**src/rtl/adc_sampler.sv**
```systemverilog
// rtl/adc_sampler.sv - periodic serial ADC reader with sign-magnitude output
//
// Each sample tick starts one 16-bit read from the ADC over cs_n/sclk/sdo.
// The word is converted from two's complement to sign-magnitude and presented
// on x together with a one-cycle x_valid strobe. Every output is registered.
module adc_sampler #(
   parameter int DIV    = 2,
   parameter int PERIOD = 256
) (
   input  logic        clk,
   input  logic        rst,
   input  logic        en,
   input  logic        adc_sdo,
   output logic        adc_cs_n,
   output logic        adc_sclk,
   output logic [15:0] x,
   output logic        x_valid,
   output logic        busy,
   output logic        overrun
);

   localparam int PW = (PERIOD > 1) ? $clog2(PERIOD) : 1;
   localparam int DW = (DIV > 1) ? $clog2(DIV) : 1;

   typedef enum logic [1:0] {
      S_IDLE  = 2'd0,
      S_SHIFT = 2'd1,
      S_DONE  = 2'd2
   } state_t;

   state_t      r_state;
   state_t      w_next;
   logic [PW-1:0] r_per;
   logic [DW-1:0] r_div;
   logic [4:0]  r_bit_cnt;
   logic [15:0] r_sh;
   logic        r_cs_n;
   logic        r_sclk;
   logic [15:0] r_x;
   logic        r_valid;
   logic        r_busy;
   logic        r_overrun;

   logic        w_tick;
   logic        w_div_end;
   logic        w_rise;
   logic        w_fall;
   logic        w_last;
   logic        w_cs_n_nxt;
   logic        w_busy_nxt;
   logic [15:0] w_neg;
   logic [15:0] w_conv;

   assign w_tick    = en && (r_per == PW'(PERIOD - 1));
   assign w_div_end = (r_div == DW'(DIV - 1));
   assign w_rise    = (r_state == S_SHIFT) && w_div_end && !r_sclk;
   assign w_fall    = (r_state == S_SHIFT) && w_div_end && r_sclk;
   // The falling toggle after the 16th rising edge ends the frame.
   assign w_last    = w_fall && (r_bit_cnt == 5'd16);

   // Free-running sample period counter; parked at zero while disabled.
   always_ff @(posedge clk) begin
      if (!rst) begin
         r_per <= '0;
      end else if (!en) begin
         r_per <= '0;
      end else if (r_per == PW'(PERIOD - 1)) begin
         r_per <= '0;
      end else begin
         r_per <= r_per + PW'(1);
      end
   end

   // State register plus the registered strobes derived from the next state.
   always_ff @(posedge clk) begin
      if (!rst) begin
         r_state <= S_IDLE;
         r_cs_n  <= 1'b1;
         r_busy  <= 1'b0;
      end else begin
         r_state <= w_next;
         r_cs_n  <= w_cs_n_nxt;
         r_busy  <= w_busy_nxt;
      end
   end

   // Next-state logic; chip select and busy follow the state being entered.
   always_comb begin
      w_next     = r_state;
      w_cs_n_nxt = 1'b1;
      w_busy_nxt = 1'b0;
      case (r_state)
         S_IDLE: begin
            if (w_tick) begin
               w_next = S_SHIFT;
            end
         end
         S_SHIFT: begin
            if (w_last) begin
               w_next = S_DONE;
            end
         end
         S_DONE: begin
            w_next = S_IDLE;
         end
         default: begin
            w_next = S_IDLE;
         end
      endcase
      w_cs_n_nxt = (w_next != S_SHIFT);
      w_busy_nxt = (w_next != S_IDLE);
   end

   // sclk half-period divider; only runs while shifting.
   always_ff @(posedge clk) begin
      if (!rst) begin
         r_div <= '0;
      end else if (r_state != S_SHIFT || w_div_end) begin
         r_div <= '0;
      end else begin
         r_div <= r_div + DW'(1);
      end
   end

   // Serial clock: toggles at each divider wrap, forced low outside SHIFT.
   always_ff @(posedge clk) begin
      if (!rst) begin
         r_sclk <= 1'b0;
      end else if (r_state != S_SHIFT) begin
         r_sclk <= 1'b0;
      end else if (w_div_end) begin
         r_sclk <= ~r_sclk;
      end
   end

   // Counts sclk rising edges within the current frame.
   always_ff @(posedge clk) begin
      if (!rst) begin
         r_bit_cnt <= '0;
      end else if (r_state == S_IDLE) begin
         r_bit_cnt <= '0;
      end else if (w_rise) begin
         r_bit_cnt <= r_bit_cnt + 5'd1;
      end
   end

   // Capture sdo MSB first on every sclk rising edge.
   always_ff @(posedge clk) begin
      if (!rst) begin
         r_sh <= '0;
      end else if (w_rise) begin
         r_sh <= {r_sh[14:0], adc_sdo};
      end
   end

   // Two's complement to sign-magnitude; the most negative code saturates.
   always_comb begin
      w_neg  = 16'(~r_sh + 16'd1);
      w_conv = r_sh;
      if (r_sh[15]) begin
         if (r_sh == 16'h8000) begin
            w_conv = 16'hFFFF;
         end else begin
            w_conv = {1'b1, w_neg[14:0]};
         end
      end
   end

   // Output sample register and its one-cycle valid strobe.
   always_ff @(posedge clk) begin
      if (!rst) begin
         r_x     <= '0;
         r_valid <= 1'b0;
      end else if (r_state == S_DONE) begin
         r_x     <= w_conv;
         r_valid <= 1'b1;
      end else begin
         r_valid <= 1'b0;
      end
   end

   // Sticky flag for ticks that arrive while a conversion is in progress.
   always_ff @(posedge clk) begin
      if (!rst) begin
         r_overrun <= 1'b0;
      end else if (w_tick && r_state != S_IDLE) begin
         r_overrun <= 1'b1;
      end
   end

   assign adc_cs_n = r_cs_n;
   assign adc_sclk = r_sclk;
   assign x        = r_x;
   assign x_valid  = r_valid;
   assign busy     = r_busy;
   assign overrun  = r_overrun;

endmodule

```
**config.mk**
```make
export PLATFORM = ihp-sg13g2
export DESIGN_NAME = adc_sampler
export DESIGN_NICKNAME = d
export VERILOG_FILES = /design/src/rtl/adc_sampler.sv
export SDC_FILE = /design/constraint.sdc
export NUM_CORES = 1
export LEC_CHECK = 0
export ABC_CLOCK_PERIOD_IN_PS = 2600
export BUFFER_PORTS_ARGS = -buffer_cell sg13g2_buf_1
export CAP_MARGIN = 10
export CORE_UTILIZATION = 56
export CTS_CLUSTER_DIAMETER = 30
export DETAILED_ROUTE_END_ITERATION = 12
export MAX_ROUTING_LAYER = Metal4
export PLACE_DENSITY = 0.78
export SKIP_CTS_REPAIR_TIMING = 1
export SLEW_MARGIN = 20
export SYNTH_ARGS = -nofsm -noshare
export SYNTH_HDL_FRONTEND = slang
export SYNTH_SLANG_ARGS = --single-unit
```
**constraint.sdc**
```tcl
create_clock -name clk -period 2.6 [get_ports clk]
set_clock_uncertainty 0.05 [all_clocks]
set_input_delay 0.39 -clock clk [delete_from_list [all_inputs] [get_ports clk]]
set_output_delay 0.39 -clock clk [all_outputs]
set_load 0.01 [all_outputs]
```
**ihp-sg13g2_excerpts/config.mk**
```make
# From ihp-sg13g2/config.mk (excerpt)
# A value set with ?= is a default, which the design's own settings replace.
export DONT_USE_CELLS += \
sg13g2_lgcp_1 \
sg13g2_sighold \
sg13g2_slgcp_1 \
sg13g2_dfrbp_2
export IO_PLACER_V ?= Metal2
export IO_PLACER_H ?= Metal3
export MIN_ROUTING_LAYER    ?= Metal2
export MAX_ROUTING_LAYER    ?= Metal5
```
**ihp-sg13g2_excerpts/tech.lef**
```lef
# From ihp-sg13g2/lef/sg13g2_tech.lef (excerpt)
LAYER Metal1
  TYPE ROUTING ;
  DIRECTION HORIZONTAL ;
  PITCH 0.42 ;
  WIDTH 0.16 ;
END Metal1
LAYER Metal2
  TYPE ROUTING ;
  DIRECTION VERTICAL ;
  PITCH 0.48 ;
  WIDTH 0.20 ;
END Metal2
LAYER Metal3
  TYPE ROUTING ;
  DIRECTION HORIZONTAL ;
  PITCH 0.42 ;
  WIDTH 0.20 ;
END Metal3
LAYER Metal4
  TYPE ROUTING ;
  DIRECTION VERTICAL ;
  PITCH 0.48 ;
  WIDTH 0.20 ;
END Metal4
LAYER Metal5
  TYPE ROUTING ;
  DIRECTION HORIZONTAL ;
  PITCH 0.42 ;
  WIDTH 0.20 ;
END Metal5
# From ihp-sg13g2/lef/sg13g2_stdcell.lef (excerpt)
SITE CoreSite
  CLASS CORE ;
  SIZE 0.48 BY 3.78 ;
END CoreSite
```
**ihp-sg13g2_excerpts/setRC.tcl**
```tcl
# From ihp-sg13g2/setRC.tcl (excerpt)
# kohm/um and pF/um, for estimates until the routed wires are extracted.
set_layer_rc -layer Metal2 -resistance 2.53519E-03 -capacitance 1.69121E-04
set_layer_rc -layer Metal3 -resistance 1.54329E-03 -capacitance 1.82832E-04
set_layer_rc -layer Metal4 -resistance 6.31424E-04 -capacitance 1.66454E-04
set_layer_rc -layer Metal5 -resistance 6.84051E-04 -capacitance 8.57431E-05
set_wire_rc -signal -resistance 2.07259E-03 -capacitance 1.73072E-04
set_wire_rc -clock -resistance 2.48603E-03 -capacitance 1.44812E-04
```
**ihp-sg13g2_excerpts/cells.lib**
```liberty
/* Parts of the Liberty data used for synthesis and timing (excerpt, values as in the source).
   Cells: for some kinds of gate, the type with the most total area after synthesis. It also covers
   part of the worst setup path after synthesis. Delay tables are given for some arcs of that path,
   cut to the rows and columns near its slews and loads. Other cells, attributes and tables are
   omitted. */
/* ihp-sg13g2/lib/sg13g2_stdcell_typ_1p20V_25C.lib */
library (sg13g2_stdcell_typ_1p20V_25C) {
  delay_model : table_lookup;
  capacitive_load_unit (1,pf);
  leakage_power_unit : "1pW";
  time_unit : "1ns";
  voltage_unit : "1V";
  nom_temperature : 25;
  nom_voltage : 1.2;
  operating_conditions (sg13g2_stdcell_typ_1p20V_25C) {
    process : 1;
    temperature : 25;
    voltage : 1.2;
  }
  lu_table_template (TIMING_DELAY_7x7ds1) {
    variable_1 : input_net_transition;
    variable_2 : total_output_net_capacitance;
  }
  cell (sg13g2_a21oi_2) {
    area : 14.5152;
    pin (Y) {
      direction : "output";
      function : "!((A1*A2)+B1)";
      max_capacitance : 0.6;
      timing () {
        related_pin : "A1";
        timing_sense : negative_unate;
        timing_type : combinational;
        cell_rise (TIMING_DELAY_7x7ds1) {
          index_1 ("0.0186, 0.0966");
          index_2 ("0.001, 0.0468");
          values ( \
            "0.0426892, 0.17852", \
            "0.0672979, 0.210893" \
          );
        }
      }
    }
    pin (A1) {
      direction : "input";
      capacitance : 0.00581304;
    }
    pin (A2) {
      direction : "input";
      capacitance : 0.00608028;
    }
    pin (B1) {
      direction : "input";
      capacitance : 0.00564011;
    }
  }
  cell (sg13g2_buf_8) {
    area : 23.5872;
    pin (X) {
      direction : "output";
      function : "A";
      max_capacitance : 2.4;
      timing () {
        related_pin : "A";
        timing_sense : positive_unate;
        timing_type : combinational;
        cell_fall (TIMING_DELAY_7x7ds1) {
          index_1 ("0.0186, 0.0966");
          index_2 ("0.001, 0.1872, 0.312");
          values ( \
            "0.0630408, 0.128584, 0.164302", \
            "0.100198, 0.166951, 0.202729" \
          );
        }
      }
    }
    pin (A) {
      direction : "input";
      capacitance : 0.00856578;
    }
  }
  cell (sg13g2_dfrbpq_1) {
    area : 48.9888;
    cell_leakage_power : 510.516;
    pin (Q) {
      direction : "output";
      function : "IQ";
      max_capacitance : 0.3;
      timing () {
        related_pin : "CLK";
        timing_sense : non_unate;
        timing_type : rising_edge;
        cell_fall (TIMING_DELAY_7x7ds1) {
          index_1 ("0.0186, 0.0966, 0.174");
          index_2 ("0.001, 0.0234");
          values ( \
            "0.154285, 0.209118", \
            "0.191894, 0.246853", \
            "0.217177, 0.272107" \
          );
        }
      }
    }
    pin (CLK) {
      direction : "input";
      capacitance : 0.00276968;
    }
    pin (D) {
      direction : "input";
      capacitance : 0.00141962;
    }
    pin (RESET_B) {
      direction : "input";
      capacitance : 0.00508666;
    }
    ff (IQ,IQN) {
      clear : "RESET_B'";
      clocked_on : "CLK";
      next_state : "D";
    }
  }
  cell (sg13g2_mux2_1) {
    area : 18.144;
    cell_leakage_power : 246.339;
    pin (X) {
      direction : "output";
      function : "(!S*A0)+(S*A1)";
      max_capacitance : 0.3;
    }
    pin (A0) {
      direction : "input";
      capacitance : 0.00278055;
    }
    pin (A1) {
      direction : "input";
      capacitance : 0.00288461;
    }
    pin (S) {
      direction : "input";
      capacitance : 0.00505031;
    }
  }
  cell (sg13g2_nand4_1) {
    area : 10.8864;
    pin (Y) {
      direction : "output";
      function : "!(A*B*C*D)";
      max_capacitance : 0.3;
      timing () {
        related_pin : "B";
        timing_sense : negative_unate;
        timing_type : combinational;
        cell_fall (TIMING_DELAY_7x7ds1) {
          index_1 ("0.0966, 0.174, 0.3294");
          index_2 ("0.001, 0.0234");
          values ( \
            "0.0971045, 0.281225", \
            "0.115536, 0.311595", \
            "0.142168, 0.366828" \
          );
        }
      }
    }
    pin (A) {
      direction : "input";
      capacitance : 0.00287103;
    }
    pin (B) {
      direction : "input";
      capacitance : 0.00301034;
    }
    pin (C) {
      direction : "input";
      capacitance : 0.00302907;
    }
    pin (D) {
      direction : "input";
      capacitance : 0.00299934;
    }
  }
  cell (sg13g2_nor2_2) {
    area : 10.8864;
    pin (Y) {
      direction : "output";
      function : "!(A+B)";
      max_capacitance : 0.3;
      timing () {
        related_pin : "B";
        timing_sense : negative_unate;
        timing_type : combinational;
        cell_fall (TIMING_DELAY_7x7ds1) {
          index_1 ("0.0966, 0.174, 0.3294");
          index_2 ("0.001, 0.0234");
          values ( \
            "0.0386333, 0.0870498", \
            "0.0485818, 0.112864", \
            "0.060578, 0.150354" \
          );
        }
      }
    }
    pin (A) {
      direction : "input";
      capacitance : 0.00580332;
    }
    pin (B) {
      direction : "input";
      capacitance : 0.00560432;
    }
  }
  cell (sg13g2_nor4_2) {
    area : 21.7728;
    pin (Y) {
      direction : "output";
      function : "!(A+B+C+D)";
      max_capacitance : 0.6;
      timing () {
        related_pin : "B";
        timing_sense : negative_unate;
        timing_type : combinational;
        cell_rise (TIMING_DELAY_7x7ds1) {
          index_1 ("0.0186, 0.0966");
          index_2 ("0.001, 0.0468");
          values ( \
            "0.106402, 0.381209", \
            "0.131772, 0.407908" \
          );
        }
      }
      timing () {
        related_pin : "C";
        timing_sense : negative_unate;
        timing_type : combinational;
        cell_rise (TIMING_DELAY_7x7ds1) {
          index_1 ("0.0966, 0.174");
          index_2 ("0.001, 0.0468");
          values ( \
            "0.115165, 0.392629", \
            "0.13108, 0.416917" \
          );
        }
      }
    }
    pin (A) {
      direction : "input";
      capacitance : 0.00575888;
    }
    pin (B) {
      direction : "input";
      capacitance : 0.00571716;
    }
    pin (C) {
      direction : "input";
      capacitance : 0.00567206;
    }
    pin (D) {
      direction : "input";
      capacitance : 0.00553397;
    }
  }
  cell (sg13g2_o21ai_1) {
    area : 9.072;
    cell_leakage_power : 126.64;
    pin (Y) {
      direction : "output";
      function : "!((A1+A2)*B1)";
      max_capacitance : 0.3;
    }
    pin (A1) {
      direction : "input";
      capacitance : 0.00337155;
    }
    pin (A2) {
      direction : "input";
      capacitance : 0.0033406;
    }
    pin (B1) {
      direction : "input";
      capacitance : 0.00320963;
    }
  }
  cell (sg13g2_xor2_1) {
    area : 14.5152;
    cell_leakage_power : 184.817;
    pin (X) {
      direction : "output";
      function : "(A^B)";
      max_capacitance : 0.3;
    }
    pin (A) {
      direction : "input";
      capacitance : 0.00574527;
    }
    pin (B) {
      direction : "input";
      capacitance : 0.00513561;
    }
  }
}
```
* Word level (Yosys, flattened, before mapping) *
Index checks and enable logic that the tools add are counted.

word-level totals
  bits of input ports = 4
  register bits = 53

cells by class
  bitwise operators = 4
  add/subtract/negate cells = 4
  muxes and demuxes = 6
  eq/ne operators = 7
  reductions and logical operators = 15

operators by type and width
  operator               count
  $eq 16x16->1 const B   1
  $mux 16                1
  $add 15x1->15 const B  1
  $mux 15                1
  $not 15->15            1
  $add 8x1->8 const B    1
  $eq 8x8->1 const B     1
  $logic_and 1x1->1      6
  $reduce_or 2->1        3
  $add 5x1->5 const B    1
  $eq 5x5->1 const B     1
  $mux 2                 2
  $ne 2x1->1 const B     2
  $pmux 2 s2             1
  $reduce_bool 2->1      2
  $not 1->1              3
  $reduce_or 3->1        1
  $eq 2x1->1 const B     1
  $eq 2x2->1 const B     1
  $logic_not 2->1        1
  $add 1x1->1 const B    1
  $logic_not 1->1        1
  $logic_or 1x1->1       1
  $mux 1                 1

* Longest topological paths before layout *
  depth in word-level cells = 7
  depth in mapped cells = 6
  gate-level depth less buffers = 5

* Worst setup path after synthesis *
OpenSTA, ideal clock, no wires.

  path type = register to register
  start point = reg r_sh[1]
  end point = reg r_x[10], in the netlist x[10]
  setup slack = 1.479 ns
  data arrival time = 0.948 ns
  setup time = 0.122 ns
  stages on the path, launching flop included = 7
  path buffers = 1
  period minus slack after synthesis = 1.121 ns
  cells stage by stage = dfrbpq_1 -> nor4_2 -> nand4_1 -> nor4_2 -> nor2_2 -> buf_8 -> a21oi_2

on the way
  longest elaborated chain between the ends = 4
  elaborated cells on any way between the ends = 5
  those cells by class = add/sub (1); eq/ne (1); mux (2); bitwise (1)

ends and longest elaborated chain
  what                    RTL line  text
  from (decl)             36        logic [15:0] r_sh;
  from (signal assigned)  152       r_sh <= {r_sh[14:0], adc_sdo};
  $not 15->15             158       w_neg = 16'(~r_sh + 16'd1);
  $add 15x1->15           158
  $mux 15 *               161       if (r_sh == 16'h8000) begin
  $mux 16 *               160       if (r_sh[15]) begin
  to (signal assigned)    175       r_x <= w_conv;
  to (decl)               39        logic [15:0] r_x;

Mark *: on every way between the ends. The rest lies on a longest branch, timed or not.
A chain may end at the register's enable or synchronous reset.

* Final worst setup path *
  start point = reg r_sh[1]
  end point = reg r_x[8], in the netlist x[8]

The elaborated chain is that of the path after synthesis.

* Use of the excerpt's cells after synthesis *
instances and area
  cell type         count  area of all instances (µm²)
  dfrbpq_1          53     2596.4
  xor2_1            19     275.8
  mux2_1            14     254.0
  o21ai_1           27     244.9
  a21oi_2           11     159.7
  nor4_2            2      43.5
  nand4_1           3      32.7
  buf_8             1      23.6
  nor2_2            2      21.8
  other types (24)  110    1005.2
  total             242    4657.6

* Worst setup path after synthesis, arc by arc *
OpenSTA, ideal clock, no wires.

launch
  path type = register to register
  launch clock arrival = 0.0000 ns

arc by arc
  cell type  timing arc  edge in and out  input transition (ns)  fanout  load (pF)  cell delay (ns)
  dfrbpq_1   CLK to Q    rise to fall     0.0000                 5       0.0192     0.1899
  nor4_2     B to Y      fall to rise     0.0667                 3       0.0086     0.1677
  nand4_1    B to Y      rise to fall     0.1373                 3       0.0117     0.1974
  nor4_2     C to Y      fall to rise     0.1707                 1       0.0058     0.1600
  nor2_2     B to Y      rise to fall     0.1248                 4       0.0175     0.0822
  buf_8      A to X      fall to fall     0.0554                 10      0.0587     0.1010
  a21oi_2    A1 to Y     fall to rise     0.0383                 1       0.0014     0.0501

end of the path
  data arrival time = 0.9484 ns
  required time = 2.4278 ns
  setup slack = 1.4794 ns

==> qor.yml <==
yosysMostFrequentCell: "dfrbpq_1"
grt_pass1_wl_um: 11100
fp-row-count: 23
die_width_um: 126
fin_tns_setup_ns: 0
wl_per_cell_um: 19.7
grt-busiest-layer: "Metal2"
antenna_found_initial: 0
crit_fanout: 8
worstPathArrival_ns: 1.52
fp.dieH_um: 126
powerDensity_nw_per_um2: 265
slew_headroom_pct: 86.7
clock_latency_ns: 0.23
yosysSeqAreaShare_pct: 55.7
first_iter_violations: 76
core_area_um2: 7890
hold_path_class: "reg -> reg"
use_metal4_pct: 0.0898
gp_congestion: 0.567
drv_fanout: 0
dr_total_vias: 1782
cts_sinks: 53
dr.pass1.iters: 4
p_leak_nw: 182
maxCapViolCount: 0
fin_ws_ns: 1.14
setup_viol: 0
dp_hpwl_um: 5010
dp_slack_ns: 1.16
port_buffers: 24
start_util_pct: 59.1
tritoncts: "built"
slew_violations: 0
critical_path_class: "reg -> reg"
use_metal2_pct: 16.3
status: "complete, no violations"
fin_crit_ns: 1.46
num_antenna_cells: 0
yosysTopAreaCellShare_pct: 55.7
rsz0062_at_grt: "false"
period_share_pct: 56.0
taps: 0
viasPerCell: 5.35
end_kind: "flop"
required_ns: 2.66
groute.usage.overall_pct: 8.61
die_area_um2: 15900
yosys.area.top_type: "dfrbpq_1"
ys_types: 33
netlist_area_um2: 4660
vdd_drop_max_v: 0.00214
htree_levels: 3
drc: 0
start_kind: "flop"
synthFlopType: "dfrbpq_1"
path_clk_slew_ns: 0.05
synthCells: 242
max_freq_mhz: 687
grt_util_metal3_pct: 9.26
yosysWarnings: 1
worst_slew_pin_slew_ns: 0.334
synth_common_cells: "53 x dfrbpq_1, 27 x o21ai_1, 21 x and2_1"
cts_max_path_buffers: 2
synth.area.top_cells: "dfrbpq_1 56%, xor2_1 5.9%, mux2_1 5.5%"
io_pins: 25
drt_wl_total_um: 6570
numCtsBuffers: 9
grt_max_degree: 9
cts_root_buf: "buf_4"
nNetsFinal: 336
grt_pass1_vias: 1923
finalHoldViolCount: 0
avgSynthCellArea_um2: 19.2
area_delta_synth_final_pct: 14.7
drive_gt1_share_pct: 7.81
ant_nets: 0
grt_overflow: 0
synth-seq-cells: 53
## power by group
group,internal (W),switching [W],total (W)
clock,0.000131,0.000169,0.000300
combinational,0.00000294,0.0000163,0.0000192
sequential,0.00110,0.00000105,0.00110
## final timing paths
kind	start	end	slack [ns]	cells after the start
setup / recovery	r_sh[1]	x[8]	1.14	6
hold / removal	overrun	overrun	0.24	2
setup reg to reg	r_sh[1]	x[8]	1.14	6
hold reg to reg	overrun	overrun	0.24	2
## metal layers
metal	part of all wire (%)	up-vias	wire (µm)
Metal5	0	-	0
Metal4	0.59	0	39
Metal3	42	14	2770
Metal2	57	781	3760
Metal1	-	987	-
## through the flow
step	hold WS, ns	std cells	area, µm²	total power (W)	util [%]
final	0.238	333	5340	0.00142	67.7
after global placement	0.222	321	5190	0.00113	65.9
after CTS	0.241	333	5340	0.00143	67.7
after floorplan	0.203	294	5030	0.00113	-
after global routing	0.267	333	5340	0.00146	67.7
after detailed placement	0.226	321	5190	0.00113	65.9
## critical path, stage by stage (launching register included)
cell	delay, ns
dfrbpq_1	0.24
nor4_2	0.20
nand4_1	0.25
nor4_2	0.17
nor2_2	0.11
buf_1	0.22
a21oi_2	0.09
## area by class of cell
class / instances / area [µm²]
clock buffers: 9 / 131
clock inverters: 3 / 16.3
fillers: 378 / 2550
inverters: 4 / 21.8
multi-input cells: 173 / 1920
flip-flops and latches: 53 / 2600
tie cells: 53 / 385
repair buffers: 38 / 276
## registers in the layout, indices dropped and copies added (netlist names)
signal	flops
r_bit_cnt	5
r_sh	16
x	16
busy	1
x_valid	1
r_per	8
r_state	2
adc_cs_n	1
r_div	1
overrun	1
adc_sclk	1
## layout by cell type (no fill, tap or decap), types with 3 or more instances in the layout
cell type  Yosys  final
o21ai_1       27     27
buf_4          1      9
mux2_1        14     14
a21oi_1        5      5
xnor2_1        6      6
xor2_1        19     19
nor4_1         3      3
or2_1          3      3
a21oi_2       11     11
nand4_1        3      3
buf_1          5     38
tiehi          1     53
dfrbpq_1      53     53
and2_1        21     21
nand2b_1       3      3
nand2_1       17     17
nand3_1        7      7
inv_1          4      7
nor2_1        18     18
## cells by family (layout without fill, tap and decap cells)
group,after synthesis,in the layout,share of synthesized area (%)
muxes,15,15,5.88
and+or+nand+nor,89,89,17.5
buffers and inverters,15,54,2.96
xor gates and xnor gates,25,25,7.79
DFF,53,53,55.7
AOI/OAI and AO/OA,44,44,9.93
other,1,53,0.156
(Power assumes the default switching activity.)
